==> src/rtl/uncached_data_bridge.sv <==
// -----------------------------------------------------------------------------
// uncached_data_bridge
//
// Turns one uncached CPU data request (undcache_*) into a single-beat
// AXI4-Lite read or write on the system bus. It completes the request with a
// one-cycle ready pulse that carries the read data and a bus-error flag. Only
// one access is in flight at a time. The only storage is the latched request.
//
// Ports
//   clk, rst                   clock; asynchronous active-low reset
//   undcache_en_i              request valid (held by the CPU until ready)
//   undcache_byte_en_i [3:0]   nonzero = write strobes, zero = read
//   undcache_rw_addr_i [31:0]  physical address (passed through unmodified)
//   undcache_write_data_i[31:0] write data
//   undcache_ready_o           one-cycle completion pulse
//   undcache_read_data_o[31:0] read data, valid with ready (0 for writes)
//   undcache_bus_err_o         high with ready when xRESP != OKAY
//   ar*/r*/aw*/w*/b*           AXI4-Lite manager channels; all outputs registered
// -----------------------------------------------------------------------------
module uncached_data_bridge (
    input  logic        clk,
    input  logic        rst,
    input  logic        undcache_en_i,
    input  logic [3:0]  undcache_byte_en_i,
    input  logic [31:0] undcache_rw_addr_i,
    input  logic [31:0] undcache_write_data_i,
    output logic        undcache_ready_o,
    output logic [31:0] undcache_read_data_o,
    output logic        undcache_bus_err_o,
    output logic [31:0] araddr,
    output logic        arvalid,
    input  logic        arready,
    input  logic [31:0] rdata,
    input  logic [1:0]  rresp,
    input  logic        rvalid,
    output logic        rready,
    output logic [31:0] awaddr,
    output logic        awvalid,
    input  logic        awready,
    output logic [31:0] wdata,
    output logic [3:0]  wstrb,
    output logic        wvalid,
    input  logic        wready,
    input  logic [1:0]  bresp,
    input  logic        bvalid,
    output logic        bready
);

    localparam int ADDR_W = 32;
    localparam int DATA_W = 32;

    typedef enum logic [2:0] {
        IDLE    = 3'd0,
        RD_ADDR = 3'd1,
        RD_DATA = 3'd2,
        WR_REQ  = 3'd3,
        WR_RESP = 3'd4,
        DONE    = 3'd5
    } state_e;

    state_e              state_q,   state_d;
    logic [ADDR_W-1:0]   addr_q,    addr_d;
    logic [DATA_W-1:0]   wdata_q,   wdata_d;
    logic [3:0]          strb_q,    strb_d;
    logic [DATA_W-1:0]   rdata_q,   rdata_d;
    logic                err_q,     err_d;
    logic                ready_q,   ready_d;
    logic                arvalid_q, arvalid_d;
    logic                rready_q,  rready_d;
    logic                awvalid_q, awvalid_d;
    logic                wvalid_q,  wvalid_d;
    logic                bready_q,  bready_d;
    logic                aw_done_q, aw_done_d;
    logic                w_done_q,  w_done_d;

    logic aw_fire;
    logic w_fire;

    always_ff @(posedge clk or negedge rst) begin
        if (!rst) begin
            state_q   <= IDLE;
            addr_q    <= '0;
            wdata_q   <= '0;
            strb_q    <= '0;
            rdata_q   <= '0;
            err_q     <= 1'b0;
            ready_q   <= 1'b0;
            arvalid_q <= 1'b0;
            rready_q  <= 1'b0;
            awvalid_q <= 1'b0;
            wvalid_q  <= 1'b0;
            bready_q  <= 1'b0;
            aw_done_q <= 1'b0;
            w_done_q  <= 1'b0;
        end else begin
            state_q   <= state_d;
            addr_q    <= addr_d;
            wdata_q   <= wdata_d;
            strb_q    <= strb_d;
            rdata_q   <= rdata_d;
            err_q     <= err_d;
            ready_q   <= ready_d;
            arvalid_q <= arvalid_d;
            rready_q  <= rready_d;
            awvalid_q <= awvalid_d;
            wvalid_q  <= wvalid_d;
            bready_q  <= bready_d;
            aw_done_q <= aw_done_d;
            w_done_q  <= w_done_d;
        end
    end

    // Every bus output is a register, so the next-state logic computes the
    // value each output must carry in the following state.
    always_comb begin
        state_d   = state_q;
        addr_d    = addr_q;
        wdata_d   = wdata_q;
        strb_d    = strb_q;
        rdata_d   = rdata_q;
        err_d     = err_q;
        ready_d   = 1'b0;
        arvalid_d = arvalid_q;
        rready_d  = rready_q;
        awvalid_d = awvalid_q;
        wvalid_d  = wvalid_q;
        bready_d  = bready_q;
        aw_done_d = aw_done_q;
        w_done_d  = w_done_q;

        aw_fire = awvalid_q && awready;
        w_fire  = wvalid_q && wready;

        case (state_q)
            IDLE: begin
                if (undcache_en_i) begin
                    addr_d  = undcache_rw_addr_i;
                    wdata_d = undcache_write_data_i;
                    strb_d  = undcache_byte_en_i;
                    rdata_d = '0;
                    err_d   = 1'b0;
                    if (undcache_byte_en_i == 4'b0000) begin
                        state_d   = RD_ADDR;
                        arvalid_d = 1'b1;
                    end else begin
                        state_d   = WR_REQ;
                        awvalid_d = 1'b1;
                        wvalid_d  = 1'b1;
                        aw_done_d = 1'b0;
                        w_done_d  = 1'b0;
                    end
                end
            end

            RD_ADDR: begin
                if (arvalid_q && arready) begin
                    arvalid_d = 1'b0;
                    rready_d  = 1'b1;
                    state_d   = RD_DATA;
                end
            end

            RD_DATA: begin
                if (rvalid) begin
                    rready_d = 1'b0;
                    rdata_d  = rdata;
                    err_d    = (rresp != 2'b00);
                    ready_d  = 1'b1;
                    state_d  = DONE;
                end
            end

            // AW and W complete independently; a handshake in this cycle
            // counts together with one already recorded in the done flags.
            WR_REQ: begin
                if (aw_fire) begin
                    awvalid_d = 1'b0;
                    aw_done_d = 1'b1;
                end
                if (w_fire) begin
                    wvalid_d = 1'b0;
                    w_done_d = 1'b1;
                end
                if ((aw_done_q || aw_fire) && (w_done_q || w_fire)) begin
                    bready_d = 1'b1;
                    state_d  = WR_RESP;
                end
            end

            WR_RESP: begin
                if (bvalid) begin
                    bready_d = 1'b0;
                    err_d    = (bresp != 2'b00);
                    ready_d  = 1'b1;
                    state_d  = DONE;
                end
            end

            // ready is high during this state. Data and err clear on exit so
            // they only show up alongside the pulse.
            DONE: begin
                rdata_d = '0;
                err_d   = 1'b0;
                state_d = IDLE;
            end

            default: begin
                state_d = IDLE;
            end
        endcase
    end

    assign undcache_ready_o     = ready_q;
    assign undcache_read_data_o = rdata_q;
    assign undcache_bus_err_o   = err_q;

    assign araddr  = addr_q;
    assign arvalid = arvalid_q;
    assign rready  = rready_q;
    assign awaddr  = addr_q;
    assign awvalid = awvalid_q;
    assign wdata   = wdata_q;
    assign wstrb   = strb_q;
    assign wvalid  = wvalid_q;
    assign bready  = bready_q;

endmodule

==> config.mk <==
export PLATFORM = ihp-sg13g2
export DESIGN_NAME = uncached_data_bridge
export DESIGN_NICKNAME = d
export VERILOG_FILES = /design/src/rtl/uncached_data_bridge.sv
export SDC_FILE = /design/constraint.sdc
export NUM_CORES = 1
export LEC_CHECK = 0
export CORE_ASPECT_RATIO = 1.25
export CORE_MARGIN = 24
export CORE_UTILIZATION = 66
export CTS_CLUSTER_DIAMETER = 30
export CTS_CLUSTER_SIZE = 7
export DETAILED_ROUTE_END_ITERATION = 8
export DONT_BUFFER_PORTS = 1
export PLACE_DENSITY = 0.85
export SYNTH_ARGS = -nofsm -noshare
export SYNTH_HDL_FRONTEND = slang
export SYNTH_SLANG_ARGS = --single-unit
==> constraint.sdc <==
create_clock -name clk -period 1.8 [get_ports clk]
set_input_delay 0.09 -clock clk [delete_from_list [all_inputs] [get_ports clk]]
set_output_delay 0.09 -clock clk [all_outputs]
set_load 0.01 [all_outputs]
==> run_results.csv, run 1 <==
group,metric,value,unit
grt,antenna_found_initial,0,
sta,rsz0062_at_grt,"false",
cells_and_area,area_growth,17.6,%
drt,viasPerCell,7.03,
synth,netlist.top_cell.by_area,"dfrbpq_1",
synth,synth_top_area_share,61.2,%
place,dp_hpwl,14400,um
sta,fin_crit_sh,92.5,%
grt,grt.metal2_usage,28.4,%
grt,use_metal3,15.7,%
grt,grt_first_pass_wirelength,31000,um
power,switching_share,26.6,%
power,pwr-share-clk,13.7,%
place,dp.cells,373,
sta,period_needed,1.66,ns
drt,drc,0,
drt,num_vias,3509,
drt,wl_per_cell,44.2,um
synth,synth-seq-cells,112,
clocking,cts_buffer_depth,2,
min_path,worstHoldPathType,"in -> reg",
outcome,violations,"fanout limit",
synth,netlist_area,8960,um^2
sta,finalSetupTns,0,ns
sta,hold_ws,0.00749,ns
drt,totalWireLength,22100,um
worst_setup_path,critPathMaxFanout,5,
drt,drt_iter0_markers,270,
clocking,cts_resized,0,
cells_and_area,final_cell_mix,"dfrbpq_1 (112), dlygate4sd3_1 (108), mux2_1 (71), nand2_1 (68), o21ai_1 (39)",
synth,synthCells,396,
worst_setup_path,end_kind,"flop",
grt,grt_max_degree,113,
floorplanning,design.die.area,27100,um^2
worst_setup_path,cp.arrival,1.87,ns
power,power.switching,2390,uW
power,ir_drop,0.0106,V
power,total_power,8980,uW
floorplanning,start_util,69.0,%
synth,yosys.area_share.simple,8.22,%
floorplanning,die_w,152,um
clocking,cts_setup_buffers,0,
run,maxCapViolations,0,
cells_and_area,layout-drive-gt1-share,4.81,%
outcome,status,"complete, but fails checks",
synth,syn_nets,508,
place,io_buffers,0,
synth,synth_area_leaders,"dfrbpq_1 (61%), mux2_1 (14%), nand2_1 (5.5%)",
synth,synth_xor_area_share,0,%
synth,ys_warn_count,1,
cells_and_area,layout.cells.non_filler,499,
cells_and_area,layout_commonest_cell,"dfrbpq_1",
floorplanning,rows,33,
power,combPwrFrac,18.8,%
place,gp_congestion,0.594,
cells_and_area,n_fill_cell,377,
synth,avgSynthCellArea,22.6,um^2
floorplanning,boundaryPins,251,
synth,synth.area.mux_share,14.4,%
sta,skew,0.00414,ns
clocking,root_buffer,"buf_4",
worst_setup_path,startpoint_type,"input pin",
sta,hold_viol_final,0,
clocking,cts_buffers,17,
cells_and_area,antenna_cells,0,
floorplanning,chipHeight,178,um
clocking,hold_buffers,101,
cells_and_area,nets,613,
grt,grt-busiest-layer,"Metal2",
floorplanning,taps,0,
drt,dr.pass1.iters,4,
grt,grt_overflow,0,
grt,grt_usage,10.7,%
worst_setup_path,worstPathRequired,2.01,ns
power,leakage,0.267,uW
grt,grt_use_metal4,0.256,%
grt,grt_pass1_vias,3595,
power,p_seq_share,67.5,%
clocking,htreeDepth,4,
sta,drv_fanout,3,
synth,synth-compound-area-share,6.01,%
synth,ys_seq_area_share,61.2,%
power,powerDensity,852,nW/um^2
sta,slew_viol_final,0,
floorplanning,coreArea,13000,um^2
clocking,cts_tree,"built",
sta,setup_viol,0,
worst_setup_path,path_class,"in -> reg",
clocking,cts.clk_slew.worst_paths,0.03,ns
clocking,clock_sinks,112,
sta,max_freq,0.601,GHz
drt,ant_nets,0,
sta,max_slew_margin,78.1,%
synth,synth_comb_area_leader,"multiplexers",
clocking,clk_latency,0.33,ns
synth,yosys.cell_types.count,25,
power,internal-power,6590,uW
sta,worst_pin_slew,0.549,ns
-- metrics by stage --
| stage | worst slack (ns) | instance area (um^2) | utilization, % |
|---|---|---|---|
| finish | 0.136 | 10500 | 81.1 |
| detailed placement | 0.382 | 8340 | 64.2 |
| global route | 0.0385 | 10500 | 81.1 |
| global placement | 0.455 | 8340 | 64.2 |
| CTS | 0.167 | 10400 | 79.9 |
| floorplan | 0.807 | 8960 | - |
-- worst paths after layout --
kind / from / endpoint / slack [ns] / cells past startpoint
max in group asynchronous: rst / state_q[2] / 1.03 / 1
hold reg to reg: undcache_read_data_o[18] / undcache_read_data_o[18] / 0.33 / 2
setup reg to reg: state_q[1] / undcache_read_data_o[16] / 0.29 / 6
min in group asynchronous: rst / araddr[22] / 0.05 / 1
setup / recovery: undcache_byte_en_i[1] / arvalid / 0.14 / 6
hold / removal: rvalid / state_q[2] / 0.007 / 3
-- cell usage after synthesis --
| library cell | count |
|---|---|
| a21o_1 | 2 |
| a21oi_1 | 8 |
| a22oi_1 | 8 |
| and2_1 | 2 |
| buf_1 | 32 |
| buf_16 | 8 |
| buf_2 | 2 |
| buf_4 | 3 |
| buf_8 | 9 |
| dfrbpq_1 | 112 |
| inv_1 | 7 |
| inv_2 | 1 |
| mux2_1 | 71 |
| nand2_1 | 68 |
| nand2b_1 | 1 |
| nand3_1 | 7 |
| nor2_1 | 3 |
| nor2_2 | 1 |
| nor2b_1 | 3 |
| nor2b_2 | 1 |
| nor3_1 | 1 |
| nor4_1 | 2 |
| o21ai_1 | 39 |
| or2_1 | 4 |
| or3_1 | 1 |
-- registers in the layout (all words and copies together) (netlist names) --
| name | flops |
|---|---|
| araddr | 32 |
| arvalid | 1 |
| aw_done_q | 1 |
| awvalid | 1 |
| bready | 1 |
| rready | 1 |
| state_q | 3 |
| undcache_bus_err_o | 1 |
| undcache_read_data_o | 32 |
| undcache_ready_o | 1 |
| w_done_q | 1 |
| wdata | 32 |
| wstrb | 4 |
| wvalid | 1 |
-- power groups by stage --
stage | clock [uW] | sequential, uW | combinational [uW]
floorplan | 0 | 5600 | 1770
global placement | 0 | 6080 | 1320
detailed placement | 0 | 6070 | 1420
CTS | 1230 | 6060 | 1550
global route | 1320 | 6200 | 1850
finish | 1230 | 6060 | 1690
-- critical path, cell delays in order --
cell and delay, ns:
dlygate4sd3_1 0.37, nor4_1 0.37, dlygate4sd3_1 0.51, nand3_1 0.08, a21oi_1 0.09, dlygate4sd3_1 0.37
-- final cells by class --
class	count	area [um^2]	area share (%)
multi-input cells	222	2560	24.3
clock buffers	17	392	3.72
repair buffers	140	2050	19.5
flip-flops and latches	112	5490	52.0
inverters	8	45.4	0.430
-- routing by layer --
layer | share of wire [%] | routed length [um] | vias to the layer above
Metal4 | 3.4 | 758 | 0
Metal5 | 0 | 0 | -
Metal3 | 43 | 9380 | 138
Metal1 | - | - | 1609
Metal2 | 54 | 11900 | 1762
-- kinds of logic after synthesis --
group                  after synthesis
flip-flops                         112
AND/OR/NAND/NOR                     94
multiplexers                        71
buffers and inverters               62
AO/OA/AOI/OAI                       57
No activity file was read; power rests on OpenSTA's default activity.
==> run 2, diff against run 1 <==
REMOVE_ABC_BUFFERS = 1   (was not set)
==> run 2 against run 1 <==
Net effect:
- the flow still finishes with violations (fanout limit)
- power rose by 1.3%
- critical endpoint unchanged
- die area stayed put
- combinational power up 4%
- setup slack lost 0.081 ns
==> run_results.csv, run 2 (synthesized netlist as in run 1, its figures left out) <==
group,metric,value,unit
cells_and_area,area_growth,18.4,%
worst_setup_path,cp_num_cells,6,
power,ir_drop,0.0111,V
clocking,clk_latency,0.34,ns
floorplanning,design.die.area,27100,um^2
worst_setup_path,slowest_delay,0.53,ns
worst_setup_path,worst_r2r_endpoint,"undcache_read_data_o[30]",
floorplanning,taps,0,
drt,viasPerCell,7.17,
cells_and_area,antenna_cells,0,
outcome,status,"complete, but fails checks",
power,total_power,9090,uW
drt,wl_metal2,11600,um
power,powerDensity,856,nW/um^2
worst_setup_path,ff2ff_path_depth,7,
worst_setup_path,end_kind,"flop",
cells_and_area,nets,620,
sta,slew_viol_final,0,
cells_and_area,n_fill_cell,369,
sta,max_freq,0.573,GHz
cells_and_area,layout-drive-gt1-share,5.14,%
min_path,hold_path_end,"undcache_bus_err_o",
worst_setup_path,r2r_start,"state_q[2]",
sta,period_needed,1.75,ns
clocking,cts_tree,"built",
drt,num_vias,3627,
drt,wl_metal3,10300,um
drt,drc,0,
min_path,hp-start,"bresp[1]",
worst_setup_path,worst_path_most_repeated_cell,"dlygate4sd3_1",
worst_setup_path,critPathMaxFanout,5,
floorplanning,coreArea,13000,um^2
grt,grt_usage,10.6,%
grt,grt_first_pass_wirelength,30600,um
sta,worst_pin_slew,0.586,ns
sta,skew,0.00652,ns
min_path,whs_path_depth,3,
clocking,clock_sinks,112,
floorplanning,chipHeight,178,um
place,post-place-ws,0.451,ns
cells_and_area,utilization,81.7,%
grt,antenna_found_initial,0,
sta,drv_fanout,3,
drt,ant_nets,0,
drt,drt_iter0_markers,289,
place,gp_congestion,0.612,
worst_setup_path,worst-path-buf-inv,3,
drt,wl_per_cell,45.3,um
grt,grt_pass1_vias,3483,
sta,max_slew_margin,76.6,%
worst_setup_path,crit_path_cell_trace,"dlygate4sd3_1 > nor4_1 > dlygate4sd3_1 > nand3_1 > a21oi_1 > dlygate4sd3_1",
clocking,cts.clk_slew.worst_paths,0.04,ns
min_path,worstHoldPathType,"in -> reg",
grt,grt_overflow,0,
run,maxCapViolations,0,
floorplanning,die_w,152,um
power,leakage,0.263,uW
cells_and_area,multi_input_area,2560,um^2
worst_setup_path,ff2ff_setup_slack,0.32,ns
drt,totalWireLength,22900,um
place,dp_hpwl,14600,um
worst_setup_path,startpoint_type,"input pin",
sta,fin_crit_sh,96.9,%
worst_setup_path,cp.arrival,1.97,ns
drt,routed-wl-metal4,969,um
sta,rsz0062_at_grt,"false",
cells_and_area,seq_area,5490,um^2
sta,finalSetupTns,0,ns
worst_setup_path,worstPathRequired,2.03,ns
cells_and_area,final_cell_mix,"dfrbpq_1 (112), dlygate4sd3_1 (112), mux2_1 (71), nand2_1 (68), o21ai_1 (39)",
clocking,cts_buffers,17,
floorplanning,boundaryPins,251,
drt,dr.pass1.iters,4,
floorplanning,start_util,69.0,%
grt,grt_max_degree,113,
clocking,cts_buffer_depth,2,
place,io_buffers,0,
sta,setup_viol,0,
worst_setup_path,cp_top_family,"buffers and inverters",
sta,setup_slack,0.0550,ns
outcome,violations,"fanout limit",
sta,hold_viol_final,0,
clocking,cts_setup_buffers,0,
worst_setup_path,slowest_stage,"dlygate4sd3_1",
clocking,root_buffer,"buf_4",
clocking,htreeDepth,4,
worst_setup_path,path_class,"in -> reg",
floorplanning,rows,33,
==> run 2: changes by cell type in the layout (fill, tap and decap cells not counted) <==
cell	change
buf_8	-1
buf_1	+1
dlygate4sd3_1	+4
buf_2	+3
==> run 2: worst max-delay path by stage <==
| stage | to | from |
|---|---|---|
| 2_1_floorplan | aw_done_q | state_q[2] |
| 3_3_place_gp | araddr[27] | state_q[1] |
| 3_5_place_dp | undcache_read_data_o[14] | state_q[2] |
| 4_1_cts | arvalid | undcache_byte_en_i[1] |
| 5_1_grt | arvalid | undcache_byte_en_i[1] |
| 6_report | arvalid | undcache_byte_en_i[1] |
==> run 2: area by class of cell <==
class / instances / area share, %
inverter: 8 / 0.427
timing repair buffer: 147 / 20.1
clock buffer: 17 / 3.69
sequential: 112 / 51.7
multi-input combinational: 222 / 24.1
==> run 2: power breakdown <==
part	switching, uW	internal [uW]
clock	581	672
combinational	815	941
sequential	1080	5000
==> run 2: layer usage <==
| layer | vias to the layer above | GRT usage [%] | share of wire, % |
|---|---|---|---|
| Metal1 | 1621 | - | - |
| Metal2 | 1851 | 26.9 | 51 |
| Metal4 | 2 | 0.170 | 4.2 |
| Metal5 | - | 0 | 0.057 |
| Metal3 | 153 | 16.6 | 45 |
==> run 2: repair_timing <==
action	CTS	global route
hold buffers	101	12
endpoints found under the hold margin	222	31
resized for setup	0	0
==> run 2: metrics by stage <==
stage	hold WS [ns]	instances	cell area, um^2
2_1_floorplan	0.170	342	8100
3_3_place_gp	0.175	376	8350
3_5_place_dp	0.174	376	8350
4_1_cts	-0.118	494	10400
5_1_grt	0.00386	506	10600
6_report	0.0198	506	10600
==> run 2: tightest hold or removal path: stages <==
cell,delay (ns)
o21ai_1,0.07
o21ai_1,0.06
mux2_1,0.11
==> run 3, diff against run 2 <==
PLACE_DENSITY = 0.87   (was 0.85)
SLEW_MARGIN = 10   (was not set)
==> run 3 against run 2 <==
Net effect:
- the run ends with hold timing, fanout limit unresolved
- first-iteration DRC count is 19% lower
- combinational power is 5% lower
- clock power hardly changed
- clock skew is 0.0014 ns higher
- final cell count is 1.6% lower
- critical path depth stayed put
- setup slack better by 0.095 ns
- die area stayed put
- global-route usage is 0.080 points higher
- worst hold slack worse by 0.16 ns
- power is 1.2% lower
- via count is 4.2% lower
- largest cell class unchanged
- largest power group unchanged
- highest routed layer is now Metal4
==> run_results.csv, run 3 (synthesized netlist as in run 1, its figures left out) <==
group,metric,value,unit
power,switching_share,26.6,%
place,io_buffers,0,
clocking,cts_buffer_depth,2,
cells_and_area,area_growth,17.1,%
sta,drv_fanout,1,
grt,grt_usage,10.7,%
worst_setup_path,worstPathRequired,2.02,ns
clocking,cts_resized,0,
clocking,cts_buffers,17,
cells_and_area,final_cell_mix,"dfrbpq_1 (112), dlygate4sd3_1 (108), mux2_1 (71), nand2_1 (68), o21ai_1 (39)",
worst_setup_path,worst_r2r_endpoint,"undcache_read_data_o[14]",
floorplanning,chipHeight,178,um
worst_setup_path,path_class,"in -> reg",
worst_setup_path,slowest_stage,"dlygate4sd3_1",
cells_and_area,n_fill_cell,391,
sta,fin_crit_sh,91.7,%
clocking,cts.clk_slew.worst_paths,0.04,ns
worst_setup_path,r2r_start,"state_q[1]",
place,dpl_cell_area,8340,um^2
power,internal-power,6590,uW
grt,grt_max_degree,113,
power,pwr-share-clk,13.8,%
clocking,clock_sinks,112,
drt,wl_per_cell,44.1,um
drt,ant_nets,0,
cells_and_area,layout_commonest_cell,"dfrbpq_1",
cells_and_area,fin_area,10500,um^2
outcome,status,"complete, but fails checks",
sta,finalSetupTns,0,ns
grt,grt_pass1_vias,3512,
clocking,clk_latency,0.34,ns
worst_setup_path,critPathMaxFanout,4,
sta,max_freq,0.606,GHz
cells_and_area,nets,612,
grt,grt_first_pass_wirelength,30800,um
grt,grt_overflow,0,
worst_setup_path,end_kind,"flop",
place,gp_congestion,0.623,
power,p_seq_share,67.5,%
drt,drt_iter0_markers,234,
sta,setup_slack,0.150,ns
cells_and_area,antenna_cells,0,
worst_setup_path,startpoint_type,"input pin",
floorplanning,start_util,69.0,%
clocking,cts_setup_buffers,0,
floorplanning,design.die.area,27100,um^2
cells_and_area,seq_area,5490,um^2
run,maxCapViolations,0,
sta,skew,0.00795,ns
drt,totalWireLength,22000,um
clocking,root_buffer,"buf_4",
power,power.switching,2390,uW
worst_setup_path,cp-endpoint,"arvalid",
power,ir_drop,0.0175,V
power,powerDensity,855,nW/um^2
grt,antenna_found_initial,0,
clocking,htreeDepth,4,
cells_and_area,multi_input_area,2560,um^2
power,combPwrFrac,18.7,%
place,dp_hpwl,14400,um
sta,worst_pin_slew,0.357,ns
sta,rsz0062_at_grt,"false",
worst_setup_path,crit_start,"undcache_byte_en_i[0]",
floorplanning,boundaryPins,251,
sta,period_needed,1.65,ns
worst_setup_path,slowest_delay,0.51,ns
power,leakage,0.266,uW
worst_setup_path,ff2ff_path_depth,7,
sta,hold_ws,-0.139,ns
drt,viasPerCell,6.97,
min_path,worstHoldPathType,"in -> async",
floorplanning,rows,33,
drt,drc,0,
floorplanning,taps,0,
outcome,violations,"hold timing, fanout limit",
clocking,cts_tree,"built",
sta,max_slew_margin,85.8,%
place,post-place-ws,0.448,ns
sta,slew_viol_final,0,
worst_setup_path,ff2ff_setup_slack,0.35,ns
sta,hold_viol_final,112,
worst_setup_path,cp.arrival,1.87,ns
clocking,hold_buffers,101,
sta,setup_viol,0,
drt,num_vias,3473,
worst_setup_path,worst_path_most_repeated_cell,"dlygate4sd3_1",
worst_setup_path,crit_path_cell_trace,"dlygate4sd3_1 > nor4_1 > dlygate4sd3_1 > nand3_1 > a21oi_1 > dlygate4sd3_1",
drt,dr.pass1.iters,4,
floorplanning,coreArea,13000,um^2
floorplanning,die_w,152,um
cells_and_area,layout-drive-gt1-share,5.02,%
## run 3: worst max-delay path: cells and delay by family
| family | cells | cell delay [ns] |
|---|---|---|
| buffers and inverters | 3 | 1.27 |
| AND/OR/NAND/NOR | 2 | 0.42 |
| AO/OA/AOI/OAI | 1 | 0.08 |
## run 3: worst min path at each step
stage / from / end / slack [ns] / depth (start not counted)
after floorplan: awready / awvalid / 0.17 / 1
after global placement: awready / awvalid / 0.17 / 1
after detailed placement: awready / awvalid / 0.18 / 1
after CTS: undcache_write_data_i[29] / wdata[29] / -0.12 / 1
after global routing: rst / undcache_read_data_o[8] / -0.14 / 0
final: rst / undcache_read_data_o[8] / -0.14 / 0
## run 3: stage by stage
step                      cells  utilization [%]  power, uW
after floorplan             342                -       7010
after global placement      373             64.2       7400
after detailed placement    373             64.2       7490
after CTS                   491             79.9       8860
after global routing        498             80.8       9340
final                       498             80.8       8980
## run 3: power by group through the flow
stage                     clock, uW  sequential (uW)  combinational, uW
after floorplan                   0             5720               1290
after global placement            0             6050               1350
after detailed placement          0             6070               1420
after CTS                      1240             6050               1580
after global routing           1330             6180               1820
final                          1240             6060               1680
## run 3: layer usage
metal | global-route usage (%) | routed length [um] | vias up | part of all wire [%]
Metal5 | 0 | 0 | - | 0
Metal4 | 0.375 | 637 | 0 | 2.9
Metal3 | 16.6 | 9850 | 117 | 45
Metal2 | 27.1 | 11500 | 1745 | 52
Metal1 | - | - | 1611 | -
## run 3: layout make-up
cell class                      instances  share of cell area (%)
Clock buffer                           17                    3.73
Inverter                                8                   0.432
Multi-Input combinational cell        222                    24.4
Sequential cell                       112                    52.3
Timing Repair Buffer                  139                    19.1
